This design was run with a modified .lib file in place of the original IHP SG13G2 PDK's. Gate delays, capacitances and power were changed (see the excerpt below), so these are not the results of the original IHP SG13G2. The PDK's .lef, .gds and wire RC files are unchanged.

`config.mk`:
```
export PLATFORM = ihp-sg13g2
export DESIGN_NAME = ysyx_22050078_regfile
export DESIGN_NICKNAME = d
export VERILOG_FILES = /design/src/rtl/ysyx_22050078_regfile.sv
export SDC_FILE = /design/constraint.sdc
export NUM_CORES = 2
export LEC_CHECK = 0
export BUFFER_PORTS_ARGS = -buffer_cell sg13g2_buf_1
export CAP_MARGIN = 20
export CORE_UTILIZATION = 38
export DETAILED_ROUTE_END_ITERATION = 6
export HOLD_SLACK_MARGIN = 0.03
export LIB_FILES = /design/modified/sg13g2_stdcell_typ_1p20V_25C.lib
export PLACE_DENSITY_LB_ADDON = 0.1
export SETUP_SLACK_MARGIN = 0.15
export SYNTH_ARGS = -nofsm -noshare
export SYNTH_HDL_FRONTEND = slang
export SYNTH_SLANG_ARGS = --single-unit
export TNS_END_PERCENT = 50
```
`constraint.sdc`:
```
create_clock -name clk -period 2.3 [get_ports clk]
set_clock_uncertainty 0.05 [all_clocks]
set_input_delay 0.23 -clock clk [delete_from_list [all_inputs] [get_ports clk]]
set_output_delay 0.23 -clock clk [all_outputs]
set_load 0.1 [all_outputs]
```
`src/rtl/ysyx_22050078_regfile.sv`:
```
// ysyx_22050078_regfile: integer register file with two combinational read
// ports, a never-bypassed debug read port, a committed-write counter and the
// index of the last committed write.
//
// Build option: define YSYX_22050078_REGFILE_BYPASS_EN to forward write-back
// data onto rs1/rs2 when they address the entry being written in the same
// cycle. Without it, such reads return the old stored value.
//
// Entry 0 is hardwired to zero. All state clears asynchronously on rst_n low.

module ysyx_22050078_regfile #(
  parameter int ADDR_WIDTH = 5,
  parameter int DATA_WIDTH = 64
) (
  input  logic                  clk,
  input  logic                  rst_n,
  input  logic                  rd_wen,
  input  logic [ADDR_WIDTH-1:0] rd_addr_in,
  input  logic [DATA_WIDTH-1:0] rd_data_in,
  input  logic [ADDR_WIDTH-1:0] rs1_addr,
  input  logic [ADDR_WIDTH-1:0] rs2_addr,
  output logic [DATA_WIDTH-1:0] rs1_data,
  output logic [DATA_WIDTH-1:0] rs2_data,
  input  logic [ADDR_WIDTH-1:0] dbg_addr,
  output logic [DATA_WIDTH-1:0] dbg_data,
  output logic [63:0]           wr_count,
  output logic [ADDR_WIDTH-1:0] last_wr_addr
);

  localparam int NUM_REGS = 1 << ADDR_WIDTH;

  // Storage is flip-flops rather than block RAM: every entry must clear
  // asynchronously and reads are zero-latency.
  logic [DATA_WIDTH-1:0] regs_reg [NUM_REGS];
  logic [63:0]           wr_count_reg;
  logic [ADDR_WIDTH-1:0] last_wr_addr_reg;
  logic                  write_commit;

  // Writes to x0 are discarded entirely, so they never touch the counters.
  assign write_commit = rd_wen && (rd_addr_in != '0);

  genvar gi;
  generate
    for (gi = 0; gi < NUM_REGS; gi++) begin : g_entry
      // Each entry loads write-back data when it is the committed target.
      always_ff @(posedge clk or negedge rst_n) begin
        if (!rst_n) begin
          regs_reg[gi] <= '0;
        end else if (write_commit && (rd_addr_in == ADDR_WIDTH'(gi))) begin
          regs_reg[gi] <= rd_data_in;
        end
      end
    end
  endgenerate

  // Commit bookkeeping: count wraps naturally modulo 2^64.
  always_ff @(posedge clk or negedge rst_n) begin
    if (!rst_n) begin
      wr_count_reg     <= '0;
      last_wr_addr_reg <= '0;
    end else if (write_commit) begin
      wr_count_reg     <= wr_count_reg + 64'd1;
      last_wr_addr_reg <= rd_addr_in;
    end
  end

  assign wr_count     = wr_count_reg;
  assign last_wr_addr = last_wr_addr_reg;

  // Read port 1: x0 reads zero; reset forces zero and suppresses forwarding.
  always_comb begin
    rs1_data = '0;
    if (rst_n && (rs1_addr != '0)) begin
      rs1_data = regs_reg[rs1_addr];
`ifdef YSYX_22050078_REGFILE_BYPASS_EN
      if (write_commit && (rs1_addr == rd_addr_in)) begin
        rs1_data = rd_data_in;
      end
`endif
    end
  end

  // Read port 2: same behaviour as port 1, fully independent.
  always_comb begin
    rs2_data = '0;
    if (rst_n && (rs2_addr != '0)) begin
      rs2_data = regs_reg[rs2_addr];
`ifdef YSYX_22050078_REGFILE_BYPASS_EN
      if (write_commit && (rs2_addr == rd_addr_in)) begin
        rs2_data = rd_data_in;
      end
`endif
    end
  end

  // Debug port always shows architectural (stored) state, never forwarded.
  always_comb begin
    dbg_data = '0;
    if (rst_n && (dbg_addr != '0)) begin
      dbg_data = regs_reg[dbg_addr];
    end
  end

endmodule

```
`ihp-sg13g2_excerpts/config.mk`:
```
# From ihp-sg13g2/config.mk (excerpt)
# The design's config.mk overrides what is set with ?=.
export DONT_USE_CELLS += \
sg13g2_lgcp_1 \
sg13g2_sighold \
sg13g2_slgcp_1 \
sg13g2_dfrbp_2
export IO_PLACER_V ?= Metal2
export IO_PLACER_H ?= Metal3
export MIN_ROUTING_LAYER    ?= Metal2
export MAX_ROUTING_LAYER    ?= Metal5
```
`ihp-sg13g2_excerpts/tech.lef`:
```
# From ihp-sg13g2/lef/sg13g2_tech.lef (excerpt)
LAYER Metal2
  TYPE ROUTING ;
  DIRECTION VERTICAL ;
  PITCH 0.48 ;
  WIDTH 0.20 ;
END Metal2
LAYER Metal3
  TYPE ROUTING ;
  DIRECTION HORIZONTAL ;
  PITCH 0.42 ;
  WIDTH 0.20 ;
END Metal3
LAYER Metal4
  TYPE ROUTING ;
  DIRECTION VERTICAL ;
  PITCH 0.48 ;
  WIDTH 0.20 ;
END Metal4
LAYER Metal5
  TYPE ROUTING ;
  DIRECTION HORIZONTAL ;
  PITCH 0.42 ;
  WIDTH 0.20 ;
END Metal5
# From ihp-sg13g2/lef/sg13g2_stdcell.lef (excerpt)
SITE CoreSite
  CLASS CORE ;
  SIZE 0.48 BY 3.78 ;
END CoreSite
```
`ihp-sg13g2_excerpts/setRC.tcl`:
```
# From ihp-sg13g2/setRC.tcl (excerpt)
# kohm/um and pF/um, for estimates until the routed wires are extracted.
set_layer_rc -layer Metal2 -resistance 2.53519E-03 -capacitance 1.69121E-04
set_layer_rc -layer Metal3 -resistance 1.54329E-03 -capacitance 1.82832E-04
set_layer_rc -layer Metal4 -resistance 6.31424E-04 -capacitance 1.66454E-04
set_layer_rc -layer Metal5 -resistance 6.84051E-04 -capacitance 8.57431E-05
set_wire_rc -signal -resistance 2.07259E-03 -capacitance 1.73072E-04
set_wire_rc -clock -resistance 2.48603E-03 -capacitance 1.44812E-04
```
`ihp-sg13g2_excerpts/modified/cells.lib`:
```
/* modified .lib (not the original values) */
/* Excerpt of the modified library that the flow read. Cells: for some kinds of gate, the type with
   the most total area after synthesis. Some cells of the worst setup path after layout are
   included. Some of that path's arcs have their delay table, with only the index points near the
   path's slews and loads. Of an arc's conditions, only those that set its delay on the path are
   kept. The other tables are samples, cut to their first index points. Everything else is left out.
   */
/* /design/modified/sg13g2_stdcell_typ_1p20V_25C.lib (modified) */
library (sg13g2_stdcell_typ_1p20V_25C) {
  delay_model : table_lookup;
  capacitive_load_unit (1,pf);
  leakage_power_unit : "1pW";
  time_unit : "1ns";
  voltage_unit : "1V";
  nom_voltage : 1.2;
  power_lut_template (POWER_7x7ds1) {
    variable_1 : input_transition_time;
    variable_2 : total_output_net_capacitance;
  }
  lu_table_template (TIMING_DELAY_7x7ds1) {
    variable_1 : input_net_transition;
    variable_2 : total_output_net_capacitance;
  }
  power_lut_template (passive_POWER_7x1ds1) {
    variable_1 : input_transition_time;
  }
  cell (sg13g2_a221oi_1) {
    area : 14.5152;
    cell_leakage_power : 80.5066;
    pin (Y) {
      direction : "output";
      function : "!((A1*A2)+(B1*B2)+C1)";
      timing () {
        related_pin : "A1";
        timing_sense : negative_unate;
        timing_type : combinational;
        cell_rise (TIMING_DELAY_7x7ds1) {
          index_1 ("0.0186, 0.0966, 0.174");
          index_2 ("0.001, 0.0234, 0.039");
          values ( \
            "0.085432, 0.24588, 0.355937", \
            "0.10811, 0.27024, 0.38057", \
            "0.123849, 0.288602, 0.399167" \
          );
        }
      }
    }
    pin (A1) {
      direction : "input";
      capacitance : 0.00225458;
    }
    pin (A2) {
      direction : "input";
      capacitance : 0.00228188;
    }
    pin (B1) {
      direction : "input";
      capacitance : 0.00222264;
    }
    pin (B2) {
      direction : "input";
      capacitance : 0.00229565;
    }
    pin (C1) {
      direction : "input";
      capacitance : 0.00217048;
    }
  }
  cell (sg13g2_and4_1) {
    area : 14.5152;
    cell_leakage_power : 88.1072;
    pin (X) {
      direction : "output";
      function : "(A*B*C*D)";
      timing () {
        related_pin : "A";
        timing_sense : positive_unate;
        timing_type : combinational;
        cell_rise (TIMING_DELAY_7x7ds1) {
          index_1 ("0.0186, 0.0966");
          index_2 ("0.001, 0.0234, 0.039");
          values ( \
            "0.0921642, 0.159286, 0.196197", \
            "0.116527, 0.184205, 0.221049" \
          );
        }
      }
    }
    pin (A) {
      direction : "input";
      capacitance : 0.00215649;
    }
    pin (B) {
      direction : "input";
      capacitance : 0.00227117;
    }
    pin (C) {
      direction : "input";
      capacitance : 0.00226698;
    }
    pin (D) {
      direction : "input";
      capacitance : 0.00227423;
    }
  }
  cell (sg13g2_buf_1) {
    area : 7.2576;
    cell_leakage_power : 65.087;
    pin (X) {
      direction : "output";
      function : "A";
      timing () {
        related_pin : "A";
        timing_sense : positive_unate;
        timing_type : combinational;
        cell_rise (TIMING_DELAY_7x7ds1) {
          index_1 ("0.0186, 0.0966, 0.174, 0.3294");
          index_2 ("0.001, 0.0234, 0.039, 0.0648, 0.108");
          values ( \
            "0.0477129, 0.110702, 0.152535, 0.221586, 0.33693", \
            "0.0796553, 0.143259, 0.18516, 0.254102, 0.369623", \
            "0.0996365, 0.163948, 0.205769, 0.274828, 0.390194", \
            "0.127592, 0.194596, 0.236339, 0.305085, 0.420316" \
          );
        }
      }
      internal_power () {
        related_pin : "A";
        rise_power (POWER_7x7ds1) {
          index_1 ("0.0186, 0.0966");
          index_2 ("0.001, 0.0234");
          values ( \
            "0.0034858, 0.0037359", \
            "0.00332026, 0.00352526" \
          );
        }
      }
    }
    pin (A) {
      direction : "input";
      capacitance : 0.00187861;
    }
  }
  cell (sg13g2_buf_2) {
    area : 9.072;
    pin (X) {
      direction : "output";
      function : "A";
      timing () {
        related_pin : "A";
        timing_sense : positive_unate;
        timing_type : combinational;
        cell_rise (TIMING_DELAY_7x7ds1) {
          index_1 ("0.0966, 0.174, 0.3294, 0.6408, 1.263, 2.5074");
          index_2 ("0.001, 0.0468, 0.078, 0.1296, 0.216");
          values ( \
            "0.0897681, 0.158134, 0.200102, 0.269127, 0.384486", \
            "0.113024, 0.182812, 0.224844, 0.293955, 0.409354", \
            "0.14668, 0.220528, 0.261876, 0.330585, 0.44568", \
            "0.1929, 0.276239, 0.317153, 0.385174, 0.499954", \
            "0.255446, 0.353724, 0.395436, 0.462998, 0.577064", \
            "0.340535, 0.461194, 0.507183, 0.576541, 0.691195" \
          );
        }
      }
    }
    pin (A) {
      direction : "input";
      capacitance : 0.00217399;
    }
  }
  cell (sg13g2_dfrbpq_1) {
    area : 48.9888;
    cell_leakage_power : 326.73;
    pin (Q) {
      direction : "output";
      function : "IQ";
      timing () {
        related_pin : "CLK";
        timing_sense : non_unate;
        timing_type : rising_edge;
        cell_rise (TIMING_DELAY_7x7ds1) {
          index_1 ("0.0186, 0.0966");
          index_2 ("0.001, 0.0234, 0.039");
          values ( \
            "0.139118, 0.197185, 0.235736", \
            "0.172556, 0.231135, 0.269789" \
          );
        }
      }
    }
    pin (CLK) {
      direction : "input";
      capacitance : 0.00318513;
      internal_power () {
        rise_power (passive_POWER_7x1ds1) {
          index_1 ("0.0186, 0.0966, 0.174");
          values ( \
            "0.0118201, 0.0114067, 0.011435" \
          );
        }
      }
    }
    pin (D) {
      direction : "input";
      capacitance : 0.00163256;
    }
    pin (RESET_B) {
      direction : "input";
      capacitance : 0.00584966;
    }
    ff (IQ,IQN) {
      clear : "RESET_B'";
      clocked_on : "CLK";
      next_state : "D";
    }
  }
  cell (sg13g2_inv_1) {
    area : 5.4432;
    cell_leakage_power : 32.1316;
    pin (Y) {
      direction : "output";
      function : "!(A)";
      timing () {
        related_pin : "A";
        timing_sense : negative_unate;
        timing_type : combinational;
        cell_rise (TIMING_DELAY_7x7ds1) {
          index_1 ("0.0186, 0.0966");
          index_2 ("0.001, 0.0234");
          values ( \
            "0.0168631, 0.0696155", \
            "0.0326634, 0.104451" \
          );
        }
      }
    }
    pin (A) {
      direction : "input";
      capacitance : 0.00260938;
    }
  }
  cell (sg13g2_mux2_1) {
    area : 18.144;
    pin (X) {
      direction : "output";
      function : "(!S*A0)+(S*A1)";
      timing () {
        related_pin : "S";
        timing_sense : negative_unate;
        timing_type : combinational;
        when : "(A0 * !A1)";
        cell_fall (TIMING_DELAY_7x7ds1) {
          index_1 ("0.0186, 0.0966, 0.174, 0.3294");
          index_2 ("0.001, 0.0234");
          values ( \
            "0.102569, 0.151466", \
            "0.127274, 0.176118", \
            "0.143017, 0.191773", \
            "0.165599, 0.214425" \
          );
        }
      }
    }
    pin (A0) {
      direction : "input";
      capacitance : 0.00305861;
    }
    pin (A1) {
      direction : "input";
      capacitance : 0.00317307;
    }
    pin (S) {
      direction : "input";
      capacitance : 0.00555534;
    }
  }
  cell (sg13g2_mux4_1) {
    area : 38.1024;
    cell_leakage_power : 455.675;
    pin (X) {
      direction : "output";
      function : "(A0*(!S0*!S1))+(A1*(S0*!S1))+(A2*(!S0*S1))+(A3*(S0*S1))";
      internal_power () {
        related_pin : "S1";
        rise_power (POWER_7x7ds1) {
          index_1 ("0.0186, 0.0966");
          index_2 ("0.001, 0.0234");
          values ( \
            "0.00594918, 0.00618854", \
            "0.0061839, 0.00647382" \
          );
        }
      }
    }
    pin (A0) {
      direction : "input";
      capacitance : 0.00306064;
    }
    pin (A1) {
      direction : "input";
      capacitance : 0.00303571;
    }
    pin (A2) {
      direction : "input";
      capacitance : 0.00305916;
    }
    pin (A3) {
      direction : "input";
      capacitance : 0.00312709;
    }
    pin (S0) {
      direction : "input";
      capacitance : 0.00907366;
    }
    pin (S1) {
      direction : "input";
      capacitance : 0.00551985;
    }
  }
  cell (sg13g2_nand2b_1) {
    area : 9.072;
    cell_leakage_power : 86.1741;
    pin (Y) {
      direction : "output";
      function : "!(!A_N*B)";
    }
    pin (A_N) {
      direction : "input";
      capacitance : 0.00248882;
    }
    pin (B) {
      direction : "input";
      capacitance : 0.00335816;
    }
  }
  cell (sg13g2_nand3_1) {
    area : 9.072;
    pin (Y) {
      direction : "output";
      function : "!(A*B*C)";
      timing () {
        related_pin : "C";
        timing_sense : negative_unate;
        timing_type : combinational;
        cell_fall (TIMING_DELAY_7x7ds1) {
          index_1 ("0.0186, 0.0966");
          index_2 ("0.001, 0.0234, 0.039");
          values ( \
            "0.0377197, 0.127059, 0.188392", \
            "0.0547093, 0.147684, 0.209346" \
          );
        }
      }
    }
    pin (A) {
      direction : "input";
      capacitance : 0.00319654;
    }
    pin (B) {
      direction : "input";
      capacitance : 0.00334053;
    }
    pin (C) {
      direction : "input";
      capacitance : 0.00330688;
    }
  }
  cell (sg13g2_nor2_1) {
    area : 7.2576;
    cell_leakage_power : 50.5833;
    pin (Y) {
      direction : "output";
      function : "!(A+B)";
      timing () {
        related_pin : "B";
        timing_sense : negative_unate;
        timing_type : combinational;
        cell_rise (TIMING_DELAY_7x7ds1) {
          index_1 ("0.0966, 0.174");
          index_2 ("0.108, 0.18, 0.3");
          values ( \
            "0.552665, 0.883688, 1.43522", \
            "0.580195, 0.912, 1.46259" \
          );
        }
      }
    }
    pin (A) {
      direction : "input";
      capacitance : 0.00237173;
    }
    pin (B) {
      direction : "input";
      capacitance : 0.00227687;
    }
  }
  cell (sg13g2_nor2b_2) {
    area : 12.7008;
    pin (Y) {
      direction : "output";
      function : "!(A+!B_N)";
      timing () {
        related_pin : "B_N";
        timing_sense : positive_unate;
        timing_type : combinational;
        cell_rise (TIMING_DELAY_7x7ds1) {
          index_1 ("0.0186, 0.0966, 0.174");
          index_2 ("0.001, 0.0468");
          values ( \
            "0.0628458, 0.171186", \
            "0.0932672, 0.201702", \
            "0.113464, 0.222533" \
          );
        }
      }
    }
    pin (A) {
      direction : "input";
      capacitance : 0.00442389;
    }
    pin (B_N) {
      direction : "input";
      capacitance : 0.00209077;
    }
  }
  cell (sg13g2_o21ai_1) {
    area : 9.072;
    cell_leakage_power : 72.1848;
    pin (Y) {
      direction : "output";
      function : "!((A1+A2)*B1)";
      timing () {
        related_pin : "A1";
        timing_sense : negative_unate;
        timing_type : combinational;
        cell_rise (TIMING_DELAY_7x7ds1) {
          index_1 ("0.0186, 0.0966");
          index_2 ("0.001, 0.0234");
          values ( \
            "0.0454522, 0.152066", \
            "0.0648368, 0.174102" \
          );
        }
      }
    }
    pin (A1) {
      direction : "input";
      capacitance : 0.0032704;
    }
    pin (A2) {
      direction : "input";
      capacitance : 0.00324038;
    }
    pin (B1) {
      direction : "input";
      capacitance : 0.00311334;
    }
  }
  cell (sg13g2_or2_1) {
    area : 9.072;
    cell_leakage_power : 101.108;
    pin (X) {
      direction : "output";
      function : "(A+B)";
      timing () {
        related_pin : "A";
        timing_sense : positive_unate;
        timing_type : combinational;
        cell_rise (TIMING_DELAY_7x7ds1) {
          index_1 ("0.0186, 0.0966");
          index_2 ("0.001, 0.0234");
          values ( \
            "0.049039, 0.106437", \
            "0.0813714, 0.139224" \
          );
        }
      }
    }
    pin (A) {
      direction : "input";
      capacitance : 0.00244406;
    }
    pin (B) {
      direction : "input";
      capacitance : 0.00227415;
    }
  }
  cell (sg13g2_xnor2_1) {
    area : 14.5152;
    cell_leakage_power : 118.808;
    pin (Y) {
      direction : "output";
      function : "!(A^B)";
      timing () {
        related_pin : "A";
        timing_sense : non_unate;
        timing_type : combinational;
        cell_rise (TIMING_DELAY_7x7ds1) {
          index_1 ("0.0186, 0.0966");
          index_2 ("0.001, 0.0234, 0.039");
          values ( \
            "0.041885, 0.14354, 0.212787", \
            "0.0630921, 0.168309, 0.237837" \
          );
        }
      }
    }
    pin (A) {
      direction : "input";
      capacitance : 0.00528448;
    }
    pin (B) {
      direction : "input";
      capacitance : 0.00478301;
    }
  }
}
```
# results with the modified .lib
Yosys cells after proc, flatten, opt, wreduce, memory -nomap -nowiden
Cells that the tools add are included.
{"block": "classes", "n_reduce_logical": 41, "bitwise_logic": 3, "magnitude_cmp": 3, "add_sub_neg": 1, "n_mux": 12, "n_eq_ne": 31}
{"op": "64-bit binary-select mux with 5-bit select", "n": 3}
{"op": "64-bit two-way mux", "n": 9}
{"op": "5-bit == test, second input constant", "n": 16}
{"op": "64-bit by 1-bit adder with 64-bit output, second input constant", "n": 1}
{"op": "5-bit by 4-bit == test with 1-bit output, second input constant", "n": 8}
{"op": "1-bit logical AND", "n": 36}
{"op": "5-bit by 3-bit == test with 1-bit output, second input constant", "n": 4}
{"op": "5-bit nonzero test", "n": 4}
{"op": "6-bit >= comparator, second input constant", "n": 3}
{"op": "5-bit NOT with 6-bit output", "n": 3}
{"op": "5-bit by 2-bit == test with 1-bit output, second input constant", "n": 2}
{"op": "5-bit by 1-bit == test with 1-bit output, second input constant", "n": 1}
{"op": "5-bit zero test", "n": 1}
{"block": "word_totals", "ff_bits": 2117, "wordCells": 125, "out_inout_bits": 261}

Longest topological paths before layout
{"block": "logic_depth", "word_depth": 5, "ltp_mapped": 10, "mapped_depth_nobuf": 5}

Worst setup path after synthesis
Ideal clock, no wire load.
{"block": "synth_timing", "path_kind": "input -> output", "from": "input rs1_addr[0]", "to": "output rs1_data[61]", "path_buffers": 4, "setup_slack_ns": 0.203, "cell_stages": 8, "t_required_ns": 2.020, "arrival_ns": 1.817, "cell_sequence": "buf_4 buf_8 buf_8 buf_4 mux4_1 nor2b_1 nor3_1 nor4_1"}
{"block": "synth_via", "elab_chain_len": 5, "elab_cells_between_ends": 7}
{"item": "start: declaration", "line_no": "20", "rtl": "input logic [ADDR_WIDTH-1:0] rs1_addr,"}
{"item": "5-bit NOT with 6-bit output (not written as such)", "line_no": "74", "rtl": "rs1_data = regs_reg[rs1_addr];"}
{"item": "64-bit binary-select mux with 5-bit select", "line_no": "74"}
{"item": "64-bit two-way mux (not written as such) (2 in series)", "line_no": "74"}
{"item": "64-bit two-way mux (*)", "line_no": "73", "rtl": "if (rst_n && (rs1_addr != '0)) begin"}
{"item": "end: declaration", "line_no": "22", "rtl": "output logic [DATA_WIDTH-1:0] rs1_data,"}
Every way passes the cells marked *; elsewhere a longest branch is shown, timed or not. The select of a mux whose other input is x is not followed.

Worst setup path after layout
{"block": "layout_timing", "from": "input rd_addr_in[0]", "to": "register regs_reg[188] (netlist name)"}
{"block": "layout_via", "elab_chain_len": 3, "elab_cells_between_ends": 4}
{"item": "start: declaration", "line_no": "18", "rtl": "input logic [ADDR_WIDTH-1:0] rd_addr_in,"}
{"item": "5-bit nonzero test", "line_no": "40", "rtl": "assign write_commit = rd_wen && (rd_addr_in != '0);"}
{"item": "1-bit logical AND", "line_no": "40"}
{"item": "1-bit logical AND (*)", "line_no": "49", "rtl": "end else if (write_commit && (rd_addr_in == ADDR_WIDTH'(gi))) begin"}
{"item": "end signal: indexed assignment", "line_no": "50", "rtl": "regs_reg[gi] <= rd_data_in;"}
{"item": "end: declaration", "line_no": "34", "rtl": "logic [DATA_WIDTH-1:0] regs_reg [NUM_REGS];"}
Every way passes the cells marked *; elsewhere a longest branch is shown, timed or not.
A chain may end at the register's enable or synchronous reset.

The excerpt's cells in the synthesized netlist
{"cell": "dfrbpq_1", "n": 2053, "area_um2": 100574.0}
{"cell": "mux4_1", "n": 1225, "area_um2": 46675.4}
{"cell": "mux2_1", "n": 2509, "area_um2": 45523.3}
{"cell": "buf_1", "n": 2340, "area_um2": 16982.8}
{"cell": "a221oi_1", "n": 485, "area_um2": 7039.9}
{"cell": "buf_2", "n": 335, "area_um2": 3039.1}
{"cell": "o21ai_1", "n": 236, "area_um2": 2141.0}
{"cell": "nand2b_1", "n": 177, "area_um2": 1605.7}
{"cell": "nor2_1", "n": 213, "area_um2": 1545.9}
{"cell": "xnor2_1", "n": 38, "area_um2": 551.6}
{"cell": "and4_1", "n": 28, "area_um2": 406.4}
{"cell": "nand3_1", "n": 30, "area_um2": 272.2}
{"cell": "or2_1", "n": 11, "area_um2": 99.8}
{"cell": "inv_1", "n": 17, "area_um2": 92.5}
{"cell": "nor2b_2", "n": 1, "area_um2": 12.7}
{"cell": "other types (23)", "n": 1566, "area_um2": 21010.2}
{"cell": "total", "n": 11264, "area_um2": 247572.5}

Worst setup path after layout, arc by arc
Extracted parasitics: loads include the wires, and delays are computed at the effective capacitance, not at the whole load.
{"block": "layout_launch", "path_kind": "input -> register", "input_arrival_ns": 0.2300}
{"cell": "dlygate4sd3_1", "arc": "A to X", "edges": "rise to rise", "input_wire_delay_ns": 0.0000, "input_transition_ns": 0.0001, "fanout": 1, "output_load_pF": 0.0035, "cell_delay_ns": 0.3302, "t_out_ns": 0.5603}
{"cell": "buf_1", "arc": "A to X", "edges": "rise to rise", "input_wire_delay_ns": 0.0000, "input_transition_ns": 0.0348, "fanout": 6, "output_load_pF": 0.0585, "cell_delay_ns": 0.2103, "t_out_ns": 0.7706}
{"cell": "buf_1", "arc": "A to X", "edges": "rise to rise", "input_wire_delay_ns": 0.0026, "input_transition_ns": 0.2329, "fanout": 6, "output_load_pF": 0.0228, "cell_delay_ns": 0.1738, "t_out_ns": 0.9469}
{"cell": "nor2b_2", "arc": "B_N to Y", "edges": "rise to rise", "input_wire_delay_ns": 0.0002, "input_transition_ns": 0.0975, "fanout": 2, "output_load_pF": 0.0098, "cell_delay_ns": 0.1143, "t_out_ns": 1.0614}
{"cell": "nand3_1", "arc": "C to Y", "edges": "rise to fall", "input_wire_delay_ns": 0.0000, "input_transition_ns": 0.0526, "fanout": 4, "output_load_pF": 0.0150, "cell_delay_ns": 0.1020, "t_out_ns": 1.1634}
{"cell": "nor2_1", "arc": "B to Y", "edges": "fall to rise", "input_wire_delay_ns": 0.0001, "input_transition_ns": 0.1181, "fanout": 6, "output_load_pF": 0.1148, "cell_delay_ns": 0.5871, "t_out_ns": 1.7507}
{"cell": "buf_2", "arc": "A to X", "edges": "rise to rise", "input_wire_delay_ns": 0.0089, "input_transition_ns": 0.7528, "fanout": 3, "output_load_pF": 0.0396, "cell_delay_ns": 0.2758, "t_out_ns": 2.0353}
{"cell": "buf_2", "arc": "A to X", "edges": "rise to rise", "input_wire_delay_ns": 0.0016, "input_transition_ns": 0.1028, "fanout": 5, "output_load_pF": 0.0817, "cell_delay_ns": 0.2035, "t_out_ns": 2.2404}
{"cell": "buf_1", "arc": "A to X", "edges": "rise to rise", "input_wire_delay_ns": 0.0042, "input_transition_ns": 0.1658, "fanout": 2, "output_load_pF": 0.0306, "cell_delay_ns": 0.1807, "t_out_ns": 2.4254}
{"cell": "mux2_1", "arc": "S to X", "edges": "rise to fall", "input_wire_delay_ns": 0.0001, "input_transition_ns": 0.1256, "fanout": 1, "output_load_pF": 0.0027, "cell_delay_ns": 0.1369, "t_out_ns": 2.5624}
{"block": "layout_path_end", "arrival_ns": 2.5624, "t_required_ns": 2.6164, "setup_slack_ns": 0.0540}

# results with the modified .lib
==> out/metrics.cfg <==
[sta]
fin_crit_ns = 2.246
slew_viol_final = 0
fin_tns_setup_ns = 0
setup_viol = 0
fmax_mhz = 445.2
rsz0062_at_grt = true
tightest_slew_ns = 0.7528
hold_viol_final = 0
slew_headroom = 0.6998
timing.final.ws_setup_ns = 0.05398
drv_fanout = 4
hold_ws_ns = 0.1850
finalCritPeriodShare = 0.9765

[critical_path]
arrival_ns = 2.56
crit_fanout = 6
worstPathRequired_ns = 2.62
setup.worst_path.start_class = primary input
crit_path_end_kind = register
critical_path_class = primary input to register

[logic_synthesis]
ys_top_cells_by_area = dfrbpq_1 (41%), mux4_1 (19%), mux2_1 (18%)
synth-seq-area-share = 0.4062
syn-num-nets = 11350
yosysTopAreaCell = dfrbpq_1
synth_common_cells = mux2_1 (2,509), buf_1 (2,340), dfrbpq_1 (2,053), mux4_1 (1,225), a221oi_1 (485)
synth-seq-cells = 2053
synth_cells = 11260
synth_top_area_frac = 0.4062
yosysWarningCount = 1
postSynthAreaPerCell_um2 = 21.98
synth.cell_area_mm2 = 0.2476
synth.most_common_cell = mux2_1
synth_cell_types = 38
ys.flop_type = dfrbpq_1

[finish]
num-nets-final = 11710
instances_no_fill = 11650
largest_reg_flops = 1984
area_growth_pct = 6.445
drive_gt1_frac = 0.1769
fill_cells = 37810
fin_util = 0.4057
final_area_mm2 = 0.2635

[place]
dpl.hpwl_um = 667700
place_inst = 11170
io_buffer_count = 347
pre_cts_ws_ns = -0.6611
placed_area_mm2 = 0.2416
gp_congestion = 0.5517

[route]
drt-pass1-iter-count = 6
metal3_length_um = 399000
top_layer_used = Metal5
vias_per_cell = 8.279
wl_per_cell_um = 71.87
drc = 0
drt.antenna.violating_nets = 0
vias = 96430
route.metal4.wl_um = 35630
first_iter_violations = 7706
wl_um = 837200
wl_metal2_um = 399300

[status]
status = finished with violations
violations = fanout limit

[clock_tree]
clock_path_buffers = 4
cts_root_buf = buf_16
insertion_delay_ns = 0.46
cts_buffers = 326
clk_pin_slew_worst_paths_ns = 0.02
clock-sinks = 2053
cts_tree = done
htree_levels = 6

[grt]
grt_util_all_layers = 0.1458
grt_overflow = 0
grt_max_degree = 17
antenna_found_initial = 52
grt_pass1_wl_um = 1099000
grt_pass1_vias = 99790

[pwr]
p_total_mw = 109.5
ir_drop_mv = 12.92
p_leak_nw = 17040
power_density_mw_per_mm2 = 415.6

[floorplanning]
pin_count = 348
num_tap_cells = 0
core_area_mm2 = 0.6497
design.die.area_mm2 = 0.7093
die_w_um = 842.2
fp-row-count = 213
start_util = 0.3811
die_h_um = 842.2

[job]
cap_viol_max_count = 0

[min_path]
hold_path.class = register to register

worst max-delay path, cell delays in order:
cell           delay, ns
dlygate4sd3_1       0.33
buf_1               0.21
buf_1               0.17
nor2b_2             0.11
nand3_1             0.10
nor2_1              0.59
buf_2               0.28
buf_2               0.20
buf_1               0.18
mux2_1              0.14
routing by layer:
layer,vias to the layer above,track usage
Metal1,43750,-
Metal2,49310,0.3263
Metal3,3246,0.2524
Metal4,117,0.008529
Metal5,-,0.001550
cell usage in the layout (no fill, tap or decap), types with 164 or more instances in the layout:
cell type,instances
mux2_1,2508
dfrbpq_1,1999
buf_4,338
a221oi_1,485
nand2_1,164
mux4_1,1225
a22oi_1,254
buf_2,1092
nand2b_1,177
buf_1,1676
nor2_1,209
o21ai_1,236
buf_16,347
repair_timing:
item,4_1_cts,5_1_grt
endpoints found under the hold margin,913,0
pin swaps,41,42
endpoints found under the setup margin,192,181
gates resized for setup,590,302
hold buffers,71,0
setup buffers,41,20
area by class of cell:
cell class	instances	area [um2]	share of cell area
Inverter	22	128.8	0.0004888
Clock buffer	341	15470	0.05869
Multi-Input combinational cell	5894	115400	0.4378
Antenna cell	8	43.55	0.0001652
Clock inverter	1	10.89	0.00004131
Timing Repair Buffer	3329	31850	0.1209
Sequential cell	2053	100700	0.3820
kinds of logic (layout without fill, tap and decap cells):
family | count (synthesis) | in the layout | share of synthesized area
AOI/OAI and AO/OA | 1089 | 1089 | 0.05249
xor gates and xnor gates | 64 | 64 | 0.003752
buffers and inverters | 3317 | 3693 | 0.1286
DFF | 2053 | 2053 | 0.4062
muxes | 3734 | 3734 | 0.3724
other | 0 | 8 | 0
and+or+nand+nor | 1007 | 1007 | 0.03645
report_power, final:
group	switching, mW	internal, mW	total, mW
Sequential	5.09	61.3	66.3
Combinational	9.27	8.67	17.9
Clock	12.1	13.2	25.3
final timing paths:
path	from	end	slack, ns	cells past startpoint
setup / recovery	rd_addr_in[0]	regs_reg[188]	0.05	10
hold / removal	wr_count[63]	wr_count[63]	0.19	1
setup reg to reg	wr_count[6]	wr_count[63]	0.86	6
hold reg to reg	wr_count[63]	wr_count[63]	0.19	1
max in group asynchronous	rst_n	regs_reg[1148]	0.69	8
min in group asynchronous	rst_n	wr_count[32]	0.44	4
Note: power is estimated with default switching activity, not from simulation.
